<file path="config.mk">
export PLATFORM = asap7
export DESIGN_NAME = prog_loader_flat
export DESIGN_NICKNAME = d
export VERILOG_FILES = /design/src/rtl/prog_loader_if.sv /design/src/rtl/prog_loader.sv /design/src/flat_wrapper.sv
export SDC_FILE = /design/constraint.sdc
export NUM_CORES = 1
export LEC_CHECK = 0
export BUFFER_PORTS_ARGS = -buffer_cell BUFx2_ASAP7_75t_R
export CORE_ASPECT_RATIO = 0.75
export CORE_MARGIN = 1
export CORE_UTILIZATION = 50
export CORNER = WC
export CTS_CLUSTER_DIAMETER = 5
export DETAILED_ROUTE_END_ITERATION = 12
export GPL_ROUTABILITY_DRIVEN = 1
export PLACE_DENSITY = 0.81
export SYNTH_ARGS = -nofsm -noshare
export SYNTH_HDL_FRONTEND = slang
export SYNTH_SLANG_ARGS = --single-unit
</file>
<file path="constraint.sdc">
# times in ps, capacitances in fF
create_clock -name clk1 -period 1190 [get_ports clk1]
set_input_delay 0 -clock clk1 [delete_from_list [all_inputs] [get_ports clk1]]
set_output_delay 0 -clock clk1 [all_outputs]
set_load 5 [all_outputs]
</file>
<file path="src/rtl/prog_loader_if.sv">
// prog_loader_if: byte-stream input and Mem write port of the boot loader
interface prog_loader_if #(parameter int ADDR_W = 10);
  logic              in_valid;
  logic [7:0]        in_data;
  logic              in_ready;
  logic              mem_we;
  logic [ADDR_W-1:0] mem_addr;
  logic [31:0]       mem_wdata;
  modport master(output in_valid, in_data, input in_ready, mem_we, mem_addr, mem_wdata);
  modport slave(input in_valid, in_data, output in_ready, mem_we, mem_addr, mem_wdata);
endinterface

</file>
<file path="src/rtl/prog_loader.sv">
// prog_loader: framed byte-stream boot loader writing big-endian words to Mem; PROG_LOADER_CKSUM_EN adds a trailing XOR checksum byte
module prog_loader #(parameter int ADDR_W = 10) (
  input  logic         clk1,
  input  logic         reset,
  input  logic         start,
  prog_loader_if.slave bus,
  output logic         cpu_hold,
  output logic         busy,
  output logic         done,
  output logic         err
);
  typedef enum logic [2:0] {
    S_IDLE, S_HDR, S_DATA, S_DONE
`ifdef PROG_LOADER_CKSUM_EN
    , S_CKSUM, S_ERR
`endif
  } state_t;
  state_t            r_state, w_next, w_tail;
  logic [1:0]        r_byte_cnt;
  logic [15:0]       r_count, r_word_idx;
  logic [ADDR_W-1:0] r_base, r_mem_addr;
  logic [23:0]       r_word;
  logic              r_mem_we;
  logic [31:0]       r_mem_wdata;
  logic              w_rdy, w_xfer, w_start, w_word_end, w_last, w_zero;
`ifdef PROG_LOADER_CKSUM_EN
  logic [7:0]        r_cksum;
  assign w_tail = S_CKSUM;
  assign w_rdy  = r_state == S_HDR || r_state == S_DATA || r_state == S_CKSUM;
  assign err    = r_state == S_ERR;
`else
  assign w_tail = S_DONE;
  assign w_rdy  = r_state == S_HDR || r_state == S_DATA;
  assign err    = 1'b0;
`endif
  assign w_xfer         = bus.in_valid & w_rdy;
  assign w_start        = start & ~w_rdy;
  assign w_word_end     = r_byte_cnt == 2'd3;
  assign w_last         = r_word_idx + 16'd1 == r_count;
  assign w_zero         = {r_count[7:0], bus.in_data} == 16'd0;
  assign bus.in_ready   = w_rdy;
  assign bus.mem_we     = r_mem_we;
  assign bus.mem_addr   = r_mem_addr;
  assign bus.mem_wdata  = r_mem_wdata;
  assign busy           = w_rdy;
  assign done           = r_state == S_DONE;
  assign cpu_hold       = r_state != S_DONE;
  // state register
  always_ff @(posedge clk1)
    if (reset) r_state <= S_IDLE;
    else r_state <= w_next;
  // next state: header/data/checksum progress gated by accepted bytes, start only when not loading
  always_comb begin
    w_next = r_state;
    case (r_state)
      S_HDR:  if (w_xfer && w_word_end) w_next = w_zero ? w_tail : S_DATA;
      S_DATA: if (w_xfer && w_word_end && w_last) w_next = w_tail;
`ifdef PROG_LOADER_CKSUM_EN
      S_CKSUM: if (w_xfer) w_next = bus.in_data == r_cksum ? S_DONE : S_ERR;
`endif
      default: if (start) w_next = S_HDR;
    endcase
  end
  // datapath: header capture, word assembly, one-cycle write strobe with wrapped address
  always_ff @(posedge clk1)
    if (reset) begin
      r_byte_cnt  <= '0;
      r_count     <= '0;
      r_word_idx  <= '0;
      r_base      <= '0;
      r_word      <= '0;
      r_mem_we    <= 1'b0;
      r_mem_addr  <= '0;
      r_mem_wdata <= '0;
`ifdef PROG_LOADER_CKSUM_EN
      r_cksum     <= '0;
`endif
    end else begin
      r_mem_we <= 1'b0;
      if (w_start) begin
        r_byte_cnt <= '0;
        r_count    <= '0;
        r_word_idx <= '0;
        r_base     <= '0;
`ifdef PROG_LOADER_CKSUM_EN
        r_cksum    <= '0;
`endif
      end else if (w_xfer) begin
        r_byte_cnt <= r_byte_cnt + 2'd1;
`ifdef PROG_LOADER_CKSUM_EN
        r_cksum    <= r_cksum ^ bus.in_data;
`endif
        if (r_state == S_HDR && !r_byte_cnt[1]) r_base <= ADDR_W'({r_base, bus.in_data});
        if (r_state == S_HDR && r_byte_cnt[1]) r_count <= {r_count[7:0], bus.in_data};
        if (r_state == S_DATA) r_word <= {r_word[15:0], bus.in_data};
        if (r_state == S_DATA && w_word_end) begin
          r_mem_we    <= 1'b1;
          r_mem_addr  <= r_base + r_word_idx[ADDR_W-1:0];
          r_mem_wdata <= {r_word, bus.in_data};
          r_word_idx  <= r_word_idx + 16'd1;
        end
      end
    end
endmodule

</file>
<file path="src/flat_wrapper.sv">
// flat-port wrapper written by rule: the top's interface ports become plain ports
module prog_loader_flat 
#(parameter int ADDR_W = 10)
  (clk1, reset, start, cpu_hold, busy, done, err, bus_in_valid, bus_in_data, bus_in_ready, bus_mem_we, bus_mem_addr, bus_mem_wdata);
  prog_loader_if #(.ADDR_W(ADDR_W)) bus_i ();
  input  logic clk1;
  input  logic reset;
  input  logic start;
  output logic cpu_hold;
  output logic busy;
  output logic done;
  output logic err;
  input wire logic [$bits(bus_i.in_valid)-1:0] bus_in_valid;
  input wire logic [$bits(bus_i.in_data)-1:0] bus_in_data;
  output wire logic [$bits(bus_i.in_ready)-1:0] bus_in_ready;
  output wire logic [$bits(bus_i.mem_we)-1:0] bus_mem_we;
  output wire logic [$bits(bus_i.mem_addr)-1:0] bus_mem_addr;
  output wire logic [$bits(bus_i.mem_wdata)-1:0] bus_mem_wdata;
  assign bus_i.in_valid = bus_in_valid;
  assign bus_i.in_data = bus_in_data;
  assign bus_in_ready = bus_i.in_ready;
  assign bus_mem_we = bus_i.mem_we;
  assign bus_mem_addr = bus_i.mem_addr;
  assign bus_mem_wdata = bus_i.mem_wdata;
  prog_loader #(.ADDR_W(ADDR_W)) u_core (.clk1(clk1), .reset(reset), .start(start), .bus(bus_i), .cpu_hold(cpu_hold), .busy(busy), .done(done), .err(err));
endmodule
</file>
Word-level counts from Yosys, hierarchy flattened

Cells that the tools add are included.

Add/sub/neg operators: 3
Equality and inequality tests: 8
Muxes and demuxes: 6
Bitwise logic cells: 5
Reduce and logical (&&, ||, !) cells: 17

Operators by type and width:

| kind                    | count |
|---|---|
| $add A16 B1 Y16 const B | 1 |
| $eq A16 B16 Y1          | 1 |
| $logic_not A16 Y1       | 1 |
| $add A10 B10 Y10        | 1 |
| $mux W3                 | 3 |
| $reduce_and A3 Y1       | 3 |
| $eq A3 B2 Y1 const B    | 2 |
| $pmux W3 S2             | 1 |
| $reduce_and A2 Y1       | 3 |
| $logic_and A1 B1 Y1     | 5 |
| $ne A2 B2 Y1 const B    | 2 |
| $eq A3 B1 Y1 const B    | 1 |
| $ne A3 B2 Y1 const B    | 1 |
| $not A1 Y1              | 3 |
| $reduce_bool A3 Y1      | 1 |
| $reduce_or A3 Y1        | 1 |
| $add A2 B1 Y2 const B   | 1 |
| $and A1 B1 Y1           | 2 |
| $eq A2 B2 Y1 const B    | 1 |
| $mux W1                 | 2 |
| $reduce_or A2 Y1        | 1 |
| $logic_not A1 Y1        | 1 |
| $logic_or A1 B1 Y1      | 1 |

Bits in registers: 114
Bits of input ports: 12
Output and inout bits: 48
Word-level logic and storage cells: 48

Longest topological paths before layout

Gate-level depths: netlist of run 1.

Word-level depth: 7
Depth in mapped cells: 15

Worst setup path after synthesis of run 1

OpenSTA, ideal clock, no wires.

Kind: register to register
Start: reg u_core.r_word_idx[1]
End: reg u_core.r_mem_addr[9], in the netlist u_core.bus.mem_addr[9]
Setup time: 30.0 ps
Arrival: 605.6 ps
Data required time: 1,160.0 ps
Slack: 554.5 ps
Cell stages (with the launch flop): 15
Cell sequence: DFFHQNx1 -> INVx1 -> FAx1 -> INVx1 -> FAx1 -> INVx1 -> FAx1 -> INVx1 -> FAx1 -> MAJx2 -> MAJx2 -> MAJx2 -> MAJx2 -> XNOR2x2 -> AOI21x1

Word-level cells in the longest chain between the ends: 1

Ends and longest elaborated chain:

| element                | RTL line           | RTL |
|---|---|---|
| start, declared        | prog_loader.sv:20  | `logic [15:0] r_count, r_word_idx;` |
| start signal, assigned | prog_loader.sv:100 | `r_word_idx <= r_word_idx + 16'd1;` |
| $add A10 B10 Y10       | prog_loader.sv:98  | `r_mem_addr <= r_base + r_word_idx[ADDR_W-1:0];` |
| end signal, assigned   | prog_loader.sv:98  |  |
| end, declared          | prog_loader.sv:21  | `logic [ADDR_W-1:0] r_base, r_mem_addr;` |

Every way passes these cells.
A chain may end at the register's enable or synchronous reset.

Final worst setup path of run 1

Start: reg u_core.r_word_idx[0]
End: reg u_core.r_mem_addr[9], in the netlist u_core.bus.mem_addr[9]

The elaborated chain is that of the path after synthesis.

==> metrics.md, run 1 <==
| Metric | Value |
|---|---|
| Status | finished, final reports clean |
| Ports | 60 |
| Initial DRC count | approximately 190 |
| Via count | 5409 |
| Net Sw Frac | 0.192 |
| Worst hold stages | 6 |
| Clock tree buffer depth | 2 |
| Sum of negative setup slack | 0 ps |
| Yosys cell types | 32 |
| Critical path startpoint | u_core.r_word_idx[0] |
| Crit path DAT | just under 800 ps |
| Ys Warns | 1 |
| Avg WL per Cell | 2.01 um |
| Pre-CTS WS | 515 ps |
| Placed cells | ~700 |
| CP Capture Type | register |
| Synthesized cell area | about 84 um^2 |
| R2r endpoint | u_core.bus.mem_addr[9] |
| Internal Dissipation | 186 uW |
| Core area | ~170 um^2 |
| WL M3 | between 600 and 700 um |
| Max Transition Viols Final | 0 |
| VDD IR max | ~0.0015 V |
| Worst reg2reg startpoint | u_core.r_word_idx[0] |
| CTS clk-pin slew, worst paths | ~21 ps |
| Vias in the first global route | a little under 5000 |
| Fin crit share | 0.577 |
| Final Hold Fails | 0 |
| Layout area overhead | 7.65% |
| Sequential-to-total area share from yosys stat | 0.390 |
| Synth top area share | 0.390 |
| Worst setup SP type | register |
| WP data required | 1284 ps |
| Yosys reg bits | 113 |
| M4 Routed Length | 180 um |
| Min setup slack post-route | slightly above 500 ps |
| Clock Skew | about 9.2 ps |
| RSZ-0062 raised after global routing | no |
| Setup Crit Path Kind | register to register |
| Power density over the cells | 2550 nW/um^2 |
| Slew of the pin with the lowest slew margin | between 200 and 250 ps |
| Clock buffer count from CTS | 17 |
| GPL Wtd Cong | between 0.5 and 0.6 |
| Commonest non-fill, non-tap cell in the layout | DFFHQNx1 |
| Syn Nets | slightly below 700 |
| Max-cap violations | 0 |
| Die Width | between 15 and 20 um |
| P_leak | between 1 and 1.5 uW |
| Post-synth ARST share | 0 |
| Hold_sp | bus_in_valid |
| Die height | about 13 um |
| Max-slew headroom | 0.315 |
| Cells after synthesis | about 680 |
| First-pass GRT wire length | between 2000 and 2500 um |
| Hold WS | between 7 and 8 ps |
| Min Tclk post-route | approximately 700 ps |
| R2R Setup Slk | roughly 500 ps |
| Via density | 7.15 |
| I/O Buffers | 58 |
| # rows | 41 |
| Worst-path cell chain | NOR2x1 > FAx1 > INVx1 > FAx1 > INVx1 > FAx1 > INVx1 > FAx1 > MAJx2 > MAJx2 > MAJx2 > MAJx2 > XNOR2x2 > AOI21x1 |
| Pin count of the biggest net entering global routing | between 50 and 60 |
| Sink Count | roughly 110 |
| Inserted Diodes | 0 |
| Share of cells above drive strength 1 | 0.457 |
| Min-delay worst type | input pin to register |
| CP max stage cell | DFFHQNx1 |
| Most frequent cells in the layout | DFFHQNx1 (113), BUFx2 (101), OA211x2 (93) |
| Dpl hpwl | 1010 um |
| CP max FO | 8 |
| Top post-synthesis cells by area | DFFHQNx1 (39%), OA211x2 (13%), BUFx2 (11%) |
| FF-to-FF path depth | 14 |
| # setup viols final | 0 |
| Final nets | 677 |
| Worst Hold End | u_core.r_byte_cnt[0] |
| M2 Wirelength | 605 um |
| CTS HTree Levels | 4 |
| Non-Filler Instances | between 700 and 800 |
| Aggregate routed wire length | between 1500 and 2000 um |
| Clock Tree Root | BUFx4 |
| GRT Total Usage | 0.0832 |
| Logic pwr share | 0.036 |
| Fmax | roughly 1.5 GHz |
| GRT overflow | 0 |
| Die area | 225 um^2 |
| Post-synth top area cell | DFFHQNx1 |
| # DRC | 0 |
| Largest stage delay, worst path | approximately 110 ps |
| Post-detailed-route count of antenna-violating nets | 0 |
| Clock Power Share | 0.575 |
| Initial core utilization | 0.510 |
| Top FF cell, synth | DFFHQNx1 |
| CTS tree | built |
| Design Power | 232 uW |
| Pre-Repair DR Iteration Count | 4 |
| Sequential share of power | 0.389 |
| Switching pwr | around 45 uW |
| Syn Area/Cell | 0.125 um^2 |
| Worst skew pair latency | roughly 120 ps |
==> registers in the layout (all words and copies together), names as in the netlist <==
signal and count:
u_core.r_count 16, u_core.r_word_idx 16, u_core.bus.mem_we 1, u_core.r_byte_cnt 2, u_core.r_state 2, u_core.bus.mem_addr 10, u_core.bus.mem_wdata 32, u_core.r_base 10
u_core.r_word 24
==> layer usage <==
layer	vias up	GRT usage	part of all wire
M1	2085	-	-
M2	2887	0.204	0.40
M3	391	0.152	0.45
M4	46	0.0285	0.12
M5	0	0.0257	0.029
M6	0	0	0
M7	-	0	0
==> power groups by stage <==
stage,Sequential (uW),Clock (uW),Combinational (uW)
6_report,90.2,134,8.38
3_3_place_gp,93.1,0,6.77
5_1_grt,90.2,137,8.68
3_5_place_dp,93.1,0,6.83
2_1_floorplan,92.9,0,6.39
4_1_cts,90.2,134,8.21
==> metrics by stage <==
step | cell area [um^2] | util
floorplan | 84.4 | -
global placement | 81.3 | 0.491
finish | 90.9 | 0.549
detailed placement | 81.3 | 0.491
global route | 90.9 | 0.549
CTS | 90.7 | 0.548
==> worst max-delay path by stage <==
stage                             end  slack (ps)  depth (start not counted)
6_report       u_core.bus.mem_addr[9]         504                         14
5_1_grt        u_core.bus.mem_addr[9]         473                         14
4_1_cts        u_core.bus.mem_addr[9]         511                         14
3_5_place_dp   u_core.bus.mem_addr[9]         515                         14
3_3_place_gp   u_core.bus.mem_addr[9]         525                         14
2_1_floorplan  u_core.bus.mem_addr[9]         554                         14
==> layout make-up <==
| type | count | area (um^2) |
|---|---|---|
| fill | 720 | 74.7 |
| clock inverter | 4 | 0.394 |
| clock buffer | 28 | 6.56 |
| tap | 82 | 2.39 |
| multi-input combinational | 342 | 37.4 |
| tie | 1 | 0.0437 |
| timing repair buffer | 101 | 7.38 |
| sequential | 113 | 33.0 |
| inverter | 85 | 3.73 |
==> repair_timing <==
item | CTS | global route
hold buffers | 34 | 2
hold endpoints to repair | 52 | 7
setup buffers | 0 | 0
resized for setup | 0 | 0
==> worst max-delay path: cells and delay by family, from the launching register on <==
| kind | cells | cell delay [ps] |
|---|---|---|
| buf+inv | 3 | 90 |
| fa+ha+maj | 8 | 340 |
| xor+xnor | 1 | 55 |
| flops | 1 | 114 |
| compound gates | 1 | 18 |
| simple gates | 1 | 43 |
==> synthesized netlist by cell type (all sizes together), types with 10 or more instances <==
| master | n |
|---|---|
| AND3 | 15 |
| BUF | 136 |
| DFFHQN | 113 |
| INV | 85 |
| NAND2 | 88 |
| OA211 | 93 |
| OR2 | 15 |
| OR3 | 15 |
| OR4 | 10 |
| XNOR2 | 27 |
| XOR2 | 12 |
==> kinds of logic after synthesis <==
logic type / share of synthesized area
xor+xnor: 0.0743
other cells: 0.000518
buf+inv: 0.166
fa+ha+maj: 0.0221
compound gates: 0.158
flops: 0.390
simple gates: 0.189
Power figures use the tool's default switching activity.
==> inputs of run 2 (changes only) <==
==> constraint.sdc (replaced) <==
# times in ps, capacitances in fF
create_clock -name clk1 -period 634 [get_ports clk1]
set_input_delay 0 -clock clk1 [delete_from_list [all_inputs] [get_ports clk1]]
set_output_delay 0 -clock clk1 [all_outputs]
set_load 5 [all_outputs]
==> run 2 against run 1 <==
  * Critical path depth unchanged
  * Critical path type unchanged
  * Critical endpoint unchanged
  * Clock skew is 1.0 ps lower
  * Hold slack gained 2.0 ps
  * Cell count is 1.7% higher
  * Combinational power increased by 84%
  * Global-route usage grew 0.091 points
  * Largest power group unchanged
  * Non-clock buffer count rose by 15
==> metrics.md, run 2 (synthesis gave the netlist of run 1 again) <==
| Metric | Value |
|---|---|
| Hold WS | 9.41 ps (+2.00 ps) |
| Max-cap violations | 0 (unchanged) |
| Pre-Repair DR Iteration Count | 4 (unchanged) |
| Worst Hold End | u_core.r_byte_cnt[0] |
| Sink Count | 113 (unchanged) |
| Dpl hpwl | 1030 um (+2.0%) |
| Worst reg2reg startpoint | u_core.r_base[0] |
| Avg WL per Cell | 2.01 um (about the same) |
| Clock Skew | 8.12 ps (-1.04 ps) |
| Die area | 225 um^2 (unchanged) |
| # DRC | 0 (unchanged) |
| Final Hold Fails | 0 (unchanged) |
| Fin crit share | 0.995 (+0.418) |
| Pin count of the biggest net entering global routing | 37 (-30%) |
| Layout area overhead | 7.68% (about the same) |
| Post-detailed-route count of antenna-violating nets | 0 (unchanged) |
| Die height | 13.3 um (unchanged) |
| Most frequent cells in the layout | BUFx2 (115), DFFHQNx1 (113), OA211x2 (93) |
| CTS clk-pin slew, worst paths | 22 ps (about the same) |
| CP Capture Type | register |
| Worst setup SP type | register |
| Max reg flops | 32 (unchanged) |
| I/O Buffers | 58 (unchanged) |
| FF-to-FF path depth | 14 (unchanged) |
| Min-delay worst type | input pin to register |
| Crit path DAT | 725 ps (-55 ps) |
| Status | finished, final reports clean |
| Fmax | 1.59 GHz (+8.8%) |
| R2R Setup Slk | 3 ps (-500 ps) |
| Via count | 5480 (+1.3%) |
| Initial DRC count | 205 (+10%) |
| Share of cells above drive strength 1 | 0.469 (+0.0117) |
| Worst hold stages | 6 (unchanged) |
| Setup Crit Path Kind | register to register |
| VDD IR max | 0.00224 V (+54%) |
| GRT Total Usage | 0.0841 (+0.000914) |
| # fillers | 700 (-2.8%) |
| P_leak | 1.32 uW (-0.17%) |
| Inserted Diodes | 0 (unchanged) |
| Hold_sp | bus_in_valid |
| Clock buffer count from CTS | 17 (unchanged) |
| Sum of negative setup slack | 0 ps (unchanged) |
| Reg area | 33.0 um^2 (unchanged) |
| Ports | 60 (unchanged) |
| Via density | 7.13 (-0.40%) |
| Clock tree buffer depth | 2 (unchanged) |
| Multi-input gate area in the final layout | 37.4 um^2 (unchanged) |
| CTS tree | built |
| # rows | 41 (unchanged) |
| GPL Wtd Cong | 0.584 (+1.9%) |
| R2r endpoint | u_core.bus.mem_addr[9] |
| Worst-path cell chain | NOR2x1 > FAx1 > INVx1 > FAx1 > INVx1 > FAx1 > INVx1 > FAx1 > MAJx2 > MAJx2 > MAJx2 > MAJx2 > XNOR2x2 > AOI21x1 |
| CTS HTree Levels | 4 (unchanged) |
| # setup viols final | 0 (unchanged) |
| CTS resizes | 0 (unchanged) |
| CP max stage cell | DFFHQNx1 |
| Slew of the pin with the lowest slew margin | 222 ps (+2.76 ps) |
| Aggregate routed wire length | 1550 um (+1.7%) |
| Die Width | 17.0 um (unchanged) |
| Min Tclk post-route | 631 ps (-55.6 ps) |
| First-pass GRT wire length | 2430 um (+1.0%) |
| Max Transition Viols Final | 0 (unchanged) |
| Core Util, Final | 0.549 (about the same) |
| Power density over the cells | 4400 nW/um^2 (+72%) |
| RSZ-0062 raised after global routing | yes |
| Clock Tree Root | BUFx4 |
| CP max FO | 2 (-6) |
| Commonest non-fill, non-tap cell in the layout | BUFx2 |
| Final nets | 692 (+2.2%) |
| Vias in the first global route | 5012 (+3.4%) |
| WP data required | 728 ps (-556 ps) |
| Initial core utilization | 0.510 (unchanged) |
| Core area | 166 um^2 (unchanged) |
| Max-slew headroom | 0.307 (-0.00864) |
| Largest stage delay, worst path | 86 ps (-28 ps) |
| Worst skew pair latency | 122 ps (-2 ps) |
| GRT overflow | 0 (unchanged) |
## run 2: cell types whose count changed in the layout (fill, tap and decap cells not counted), sizes merged
cell and change:
BUF +13
## run 2: layout make-up
type                            count  share of cell area
Inverter                           85              0.0412
Multi-Input combinational cell    342               0.412
Timing Repair Buffer              116              0.0932
Tap cell                           82              0.0263
Clock buffer                       26              0.0611
Clock inverter                      4             0.00353
Sequential cell                   113               0.362
Tie cell                            1            0.000481
## run 2: metrics by stage
stage	setup WS, ps	cell area, um^2	std cells	power [uW]
floorplan	8.00	84.4	677	185
global placement	19.4	82.2	700	187
detailed placement	8.79	82.2	700	187
CTS	3.78	90.6	764	401
global route	-13.9	90.9	769	407
finish	3.43	90.9	769	400
## run 2: report_power, final
part           internal [uW]  switching, uW  total [uW]
Combinational           6.48           7.96        15.4
Sequential               168           1.01         169
Clock                    145           70.0         215
Total                    320           78.9         400
## run 2: metal layers
layer | routed length, um | vias up | global-route usage
M3 | 707 | 375 | 0.155
M5 | 42 | 0 | 0.0223
M6 | 0 | 0 | 0
M7 | 0 | - | 0
M1 | - | 2113 | -
M4 | 191 | 51 | 0.0301
M2 | 607 | 2941 | 0.207
## run 2: worst max path at each step
stage	slack, ps	to	cells after the start	from
after floorplan	8	u_core.bus.mem_addr[9]	15	u_core.r_word_idx[0]
after global placement	19	u_core.bus.mem_addr[9]	14	u_core.r_word_idx[0]
after detailed placement	9	u_core.bus.mem_addr[9]	14	u_core.r_word_idx[1]
after CTS	4	u_core.bus.mem_addr[9]	14	u_core.r_base[0]
after global routing	-14	u_core.bus.mem_addr[9]	14	u_core.r_base[0]
final	3	u_core.bus.mem_addr[9]	14	u_core.r_base[0]
## run 2: critical path, delay by kind of cell (launching register included)
| family | cells | cell delay, ps |
|---|---|---|
| buffers and inverters | 3 | 90 |
| AND/OR/NAND/NOR | 1 | 30 |
| XOR/XNOR | 1 | 54 |
| adder cells (fa/ha/maj) | 8 | 327 |
| AO/OA/AOI/OAI | 1 | 17 |
| flip-flops | 1 | 86 |
## run 2: repair_timing
| action | in CTS | in global routing |
|---|---|---|
| hold buffers | 34 | 1 |
| hold endpoints to repair | 37 | 3 |
| setup buffers | 0 | 4 |
| setup endpoints to repair | 0 | 1 |
==> inputs of run 3 (changes only) <==
==> constraint.sdc (replaced) <==
# times in ps, capacitances in fF
create_clock -name clk1 -period 634 [get_ports clk1]
set_input_delay 126.8 -clock clk1 [delete_from_list [all_inputs] [get_ports clk1]]
set_output_delay 126.8 -clock clk1 [all_outputs]
set_load 5 [all_outputs]
==> run 3 against run 2 <==
  * Sequential share of layout area increased by 1.1 points
  * Critical path depth unchanged
  * Flip-flop and latch count unchanged
  * Sequential power about the same
  * Clock power about the same
  * Cell count decreased by 4.6%
  * Wire length decreased by 3.8%
  * First-iteration DRC count decreased by 32%
  * Via count decreased by 3.4%
  * Setup slack improved by 1.9 ps
  * Critical path type unchanged
  * Fmax increased by 0.30%
==> metrics.md, run 3 (synthesis gave the netlist of run 1 again) <==
| Metric | Value |
|---|---|
| Status | finished, final reports clean |
| Fmax | 1.59 GHz (+0.30%) |
| Sequential share of power | 0.428 (+0.005) |
| Non-Filler Instances | 734 (-4.6%) |
| Most frequent cells in the layout | DFFHQNx1 (113), OA211x2 (93), NAND2x1 (88) |
| CP Capture Type | register |
| Clock Power Share | 0.541 (+0.002) |
| Die height | 13.3 um (unchanged) |
| Final Hold Fails | 0 (unchanged) |
| Pin count of the biggest net entering global routing | 50 (+35%) |
| Hold WS | 61.7 ps (+52.3 ps) |
| Switching pwr | 77.9 uW (-1.3%) |
| Power density over the cells | 4480 nW/um^2 (+1.8%) |
| Share of cells above drive strength 1 | 0.440 (-0.0285) |
| Worst setup SP type | register |
| Via density | 7.21 (+1.2%) |
| GRT overflow | 0 (unchanged) |
| Clock Skew | 7.37 ps (-0.749 ps) |
| Vias in the first global route | 4820 (-3.8%) |
| First-pass GRT wire length | 2370 um (-2.3%) |
| # setup viols final | 0 (unchanged) |
| CTS clk-pin slew, worst paths | 21 ps (about the same) |
| Aggregate routed wire length | 1490 um (-3.8%) |
| Min Tclk post-route | 629 ps (-1.88 ps) |
| CTS tree | built |
| Avg WL per Cell | 2.03 um (+0.78%) |
| Sum of negative setup slack | 0 ps (unchanged) |
| Clock Tree Root | BUFx4 |
| Core area | 166 um^2 (unchanged) |
| Commonest non-fill, non-tap cell in the layout | DFFHQNx1 |
| Final nets | 657 (-5.1%) |
| Initial DRC count | 140 (-32%) |
| VDD IR max | 0.00209 V (-6.9%) |
| Crit path DAT | 723 ps (-2 ps) |
| Post-cts hold buffer count | 0 (-100%) |
| Via count | 5292 (-3.4%) |
| Post-detailed-route count of antenna-violating nets | 0 (unchanged) |
| Clock buffer count from CTS | 17 (unchanged) |
| Ports | 60 (unchanged) |
| Max-slew headroom | 0.301 (-0.00569) |
| GRT Total Usage | 0.0814 (-0.00278) |
| Clock tree buffer depth | 2 (unchanged) |
| Fin crit share | 0.992 (-0.00296) |
| RSZ-0062 raised after global routing | yes |
| Placed cells | 699 (-0.14%) |
| WP data required | 728 ps (about the same) |
| Die area | 225 um^2 (unchanged) |
| Sink Count | 113 (unchanged) |
| Net Sw Frac | 0.197 (-0.000494) |
| Max-cap violations | 0 (unchanged) |
| Max reg flops | 32 (unchanged) |
| Dpl hpwl | 1060 um (+2.2%) |
| Max Transition Viols Final | 0 (unchanged) |
| Logic pwr share | 0.032 (-0.006) |
| Initial core utilization | 0.510 (unchanged) |
| CTS HTree Levels | 4 (unchanged) |
| CP max FO | 2 (unchanged) |
| Slew of the pin with the lowest slew margin | 224 ps (+1.82 ps) |
| # rows | 41 (unchanged) |
| Core Util, Final | 0.534 (-0.0155) |
| Min-delay worst type | input pin to register |
| # DRC | 0 (unchanged) |
| P_leak | 1.28 uW (-2.8%) |
| Internal Dissipation | 316 uW (-1.0%) |
| Inserted Diodes | 0 (unchanged) |
| Multi-input gate area in the final layout | 37.4 um^2 (unchanged) |
| Layout area overhead | 4.64% |
| Die Width | 17.0 um (unchanged) |
| Setup Crit Path Kind | register to register |
| Worst skew pair latency | 121 ps (about the same) |
| Reg area | 33.0 um^2 (unchanged) |
| # fillers | 758 (+8.3%) |
| Pre-Repair DR Iteration Count | 4 (unchanged) |
| I/O Buffers | 58 (unchanged) |
| GPL Wtd Cong | 0.566 (-3.0%) |
## run 3: changes by cell type in the layout (fill, tap and decap cells not counted)
cell,change
BUFx4f,-2
BUFx10,+3
BUFx24,-1
BUFx2,-36
BUFx5,+1
## run 3: area by class of cell
class | instances | share of cell area
tie | 1 | 0.000495
clock buffer | 26 | 0.0622
timing repair buffer | 81 | 0.0675
sequential | 113 | 0.373
tap | 82 | 0.0271
clock inverter | 4 | 0.00363
multi-input combinational | 342 | 0.424
inverter | 85 | 0.0424
## run 3: through the flow
step,cell area (um^2),setup WS (ps),total power [uW]
6_report,88.4,5.30,396
5_1_grt,88.4,-20.9,403
4_1_cts,88.0,1.54,396
3_5_place_dp,82.2,5.67,187
3_3_place_gp,82.2,18.4,187
2_1_floorplan,84.4,8.00,185
## run 3: repair_timing
item,CTS,global route
resized for setup,0,0
setup buffers,0,5
setup endpoints to repair,0,1
## run 3: worst max-delay path: stages, from the launching register on
cell and delay (ps):
DFFHQNx1 86, NOR2x1 31, FAx1 37, INVx1 28
FAx1 34, INVx1 28, FAx1 48, INVx1 34
FAx1 44, MAJx2 49, MAJx2 39, MAJx2 37
MAJx2 35, XNOR2x2 53, AOI21x1 17
## run 3: power by group through the flow
stage	combinational, uW	clock, uW	sequential (uW)
after floorplan	11.1	0	174
after global placement	12.3	0	175
after detailed placement	12.4	0	175
after CTS	12.5	215	169
after global routing	13.2	221	169
final	12.5	214	169
## run 3: layer usage
layer,wire [um],vias up,global-route usage
M1,-,2042,-
M4,165,39,0.0268
M5,34,0,0.0223
M3,678,345,0.145
M6,0,0,0
M7,0,-,0
M2,609,2866,0.208
## run 3: worst paths after layout
path	from	end	slack [ps]	cells past startpoint
max	u_core.r_word_idx[0]	u_core.bus.mem_addr[9]	5	14
min	reset	u_core.bus.mem_addr[9]	62	3
max reg2reg	u_core.r_word_idx[0]	u_core.bus.mem_addr[9]	5	14
min reg2reg	u_core.bus.mem_addr[8]	u_core.bus.mem_addr[8]	99	2
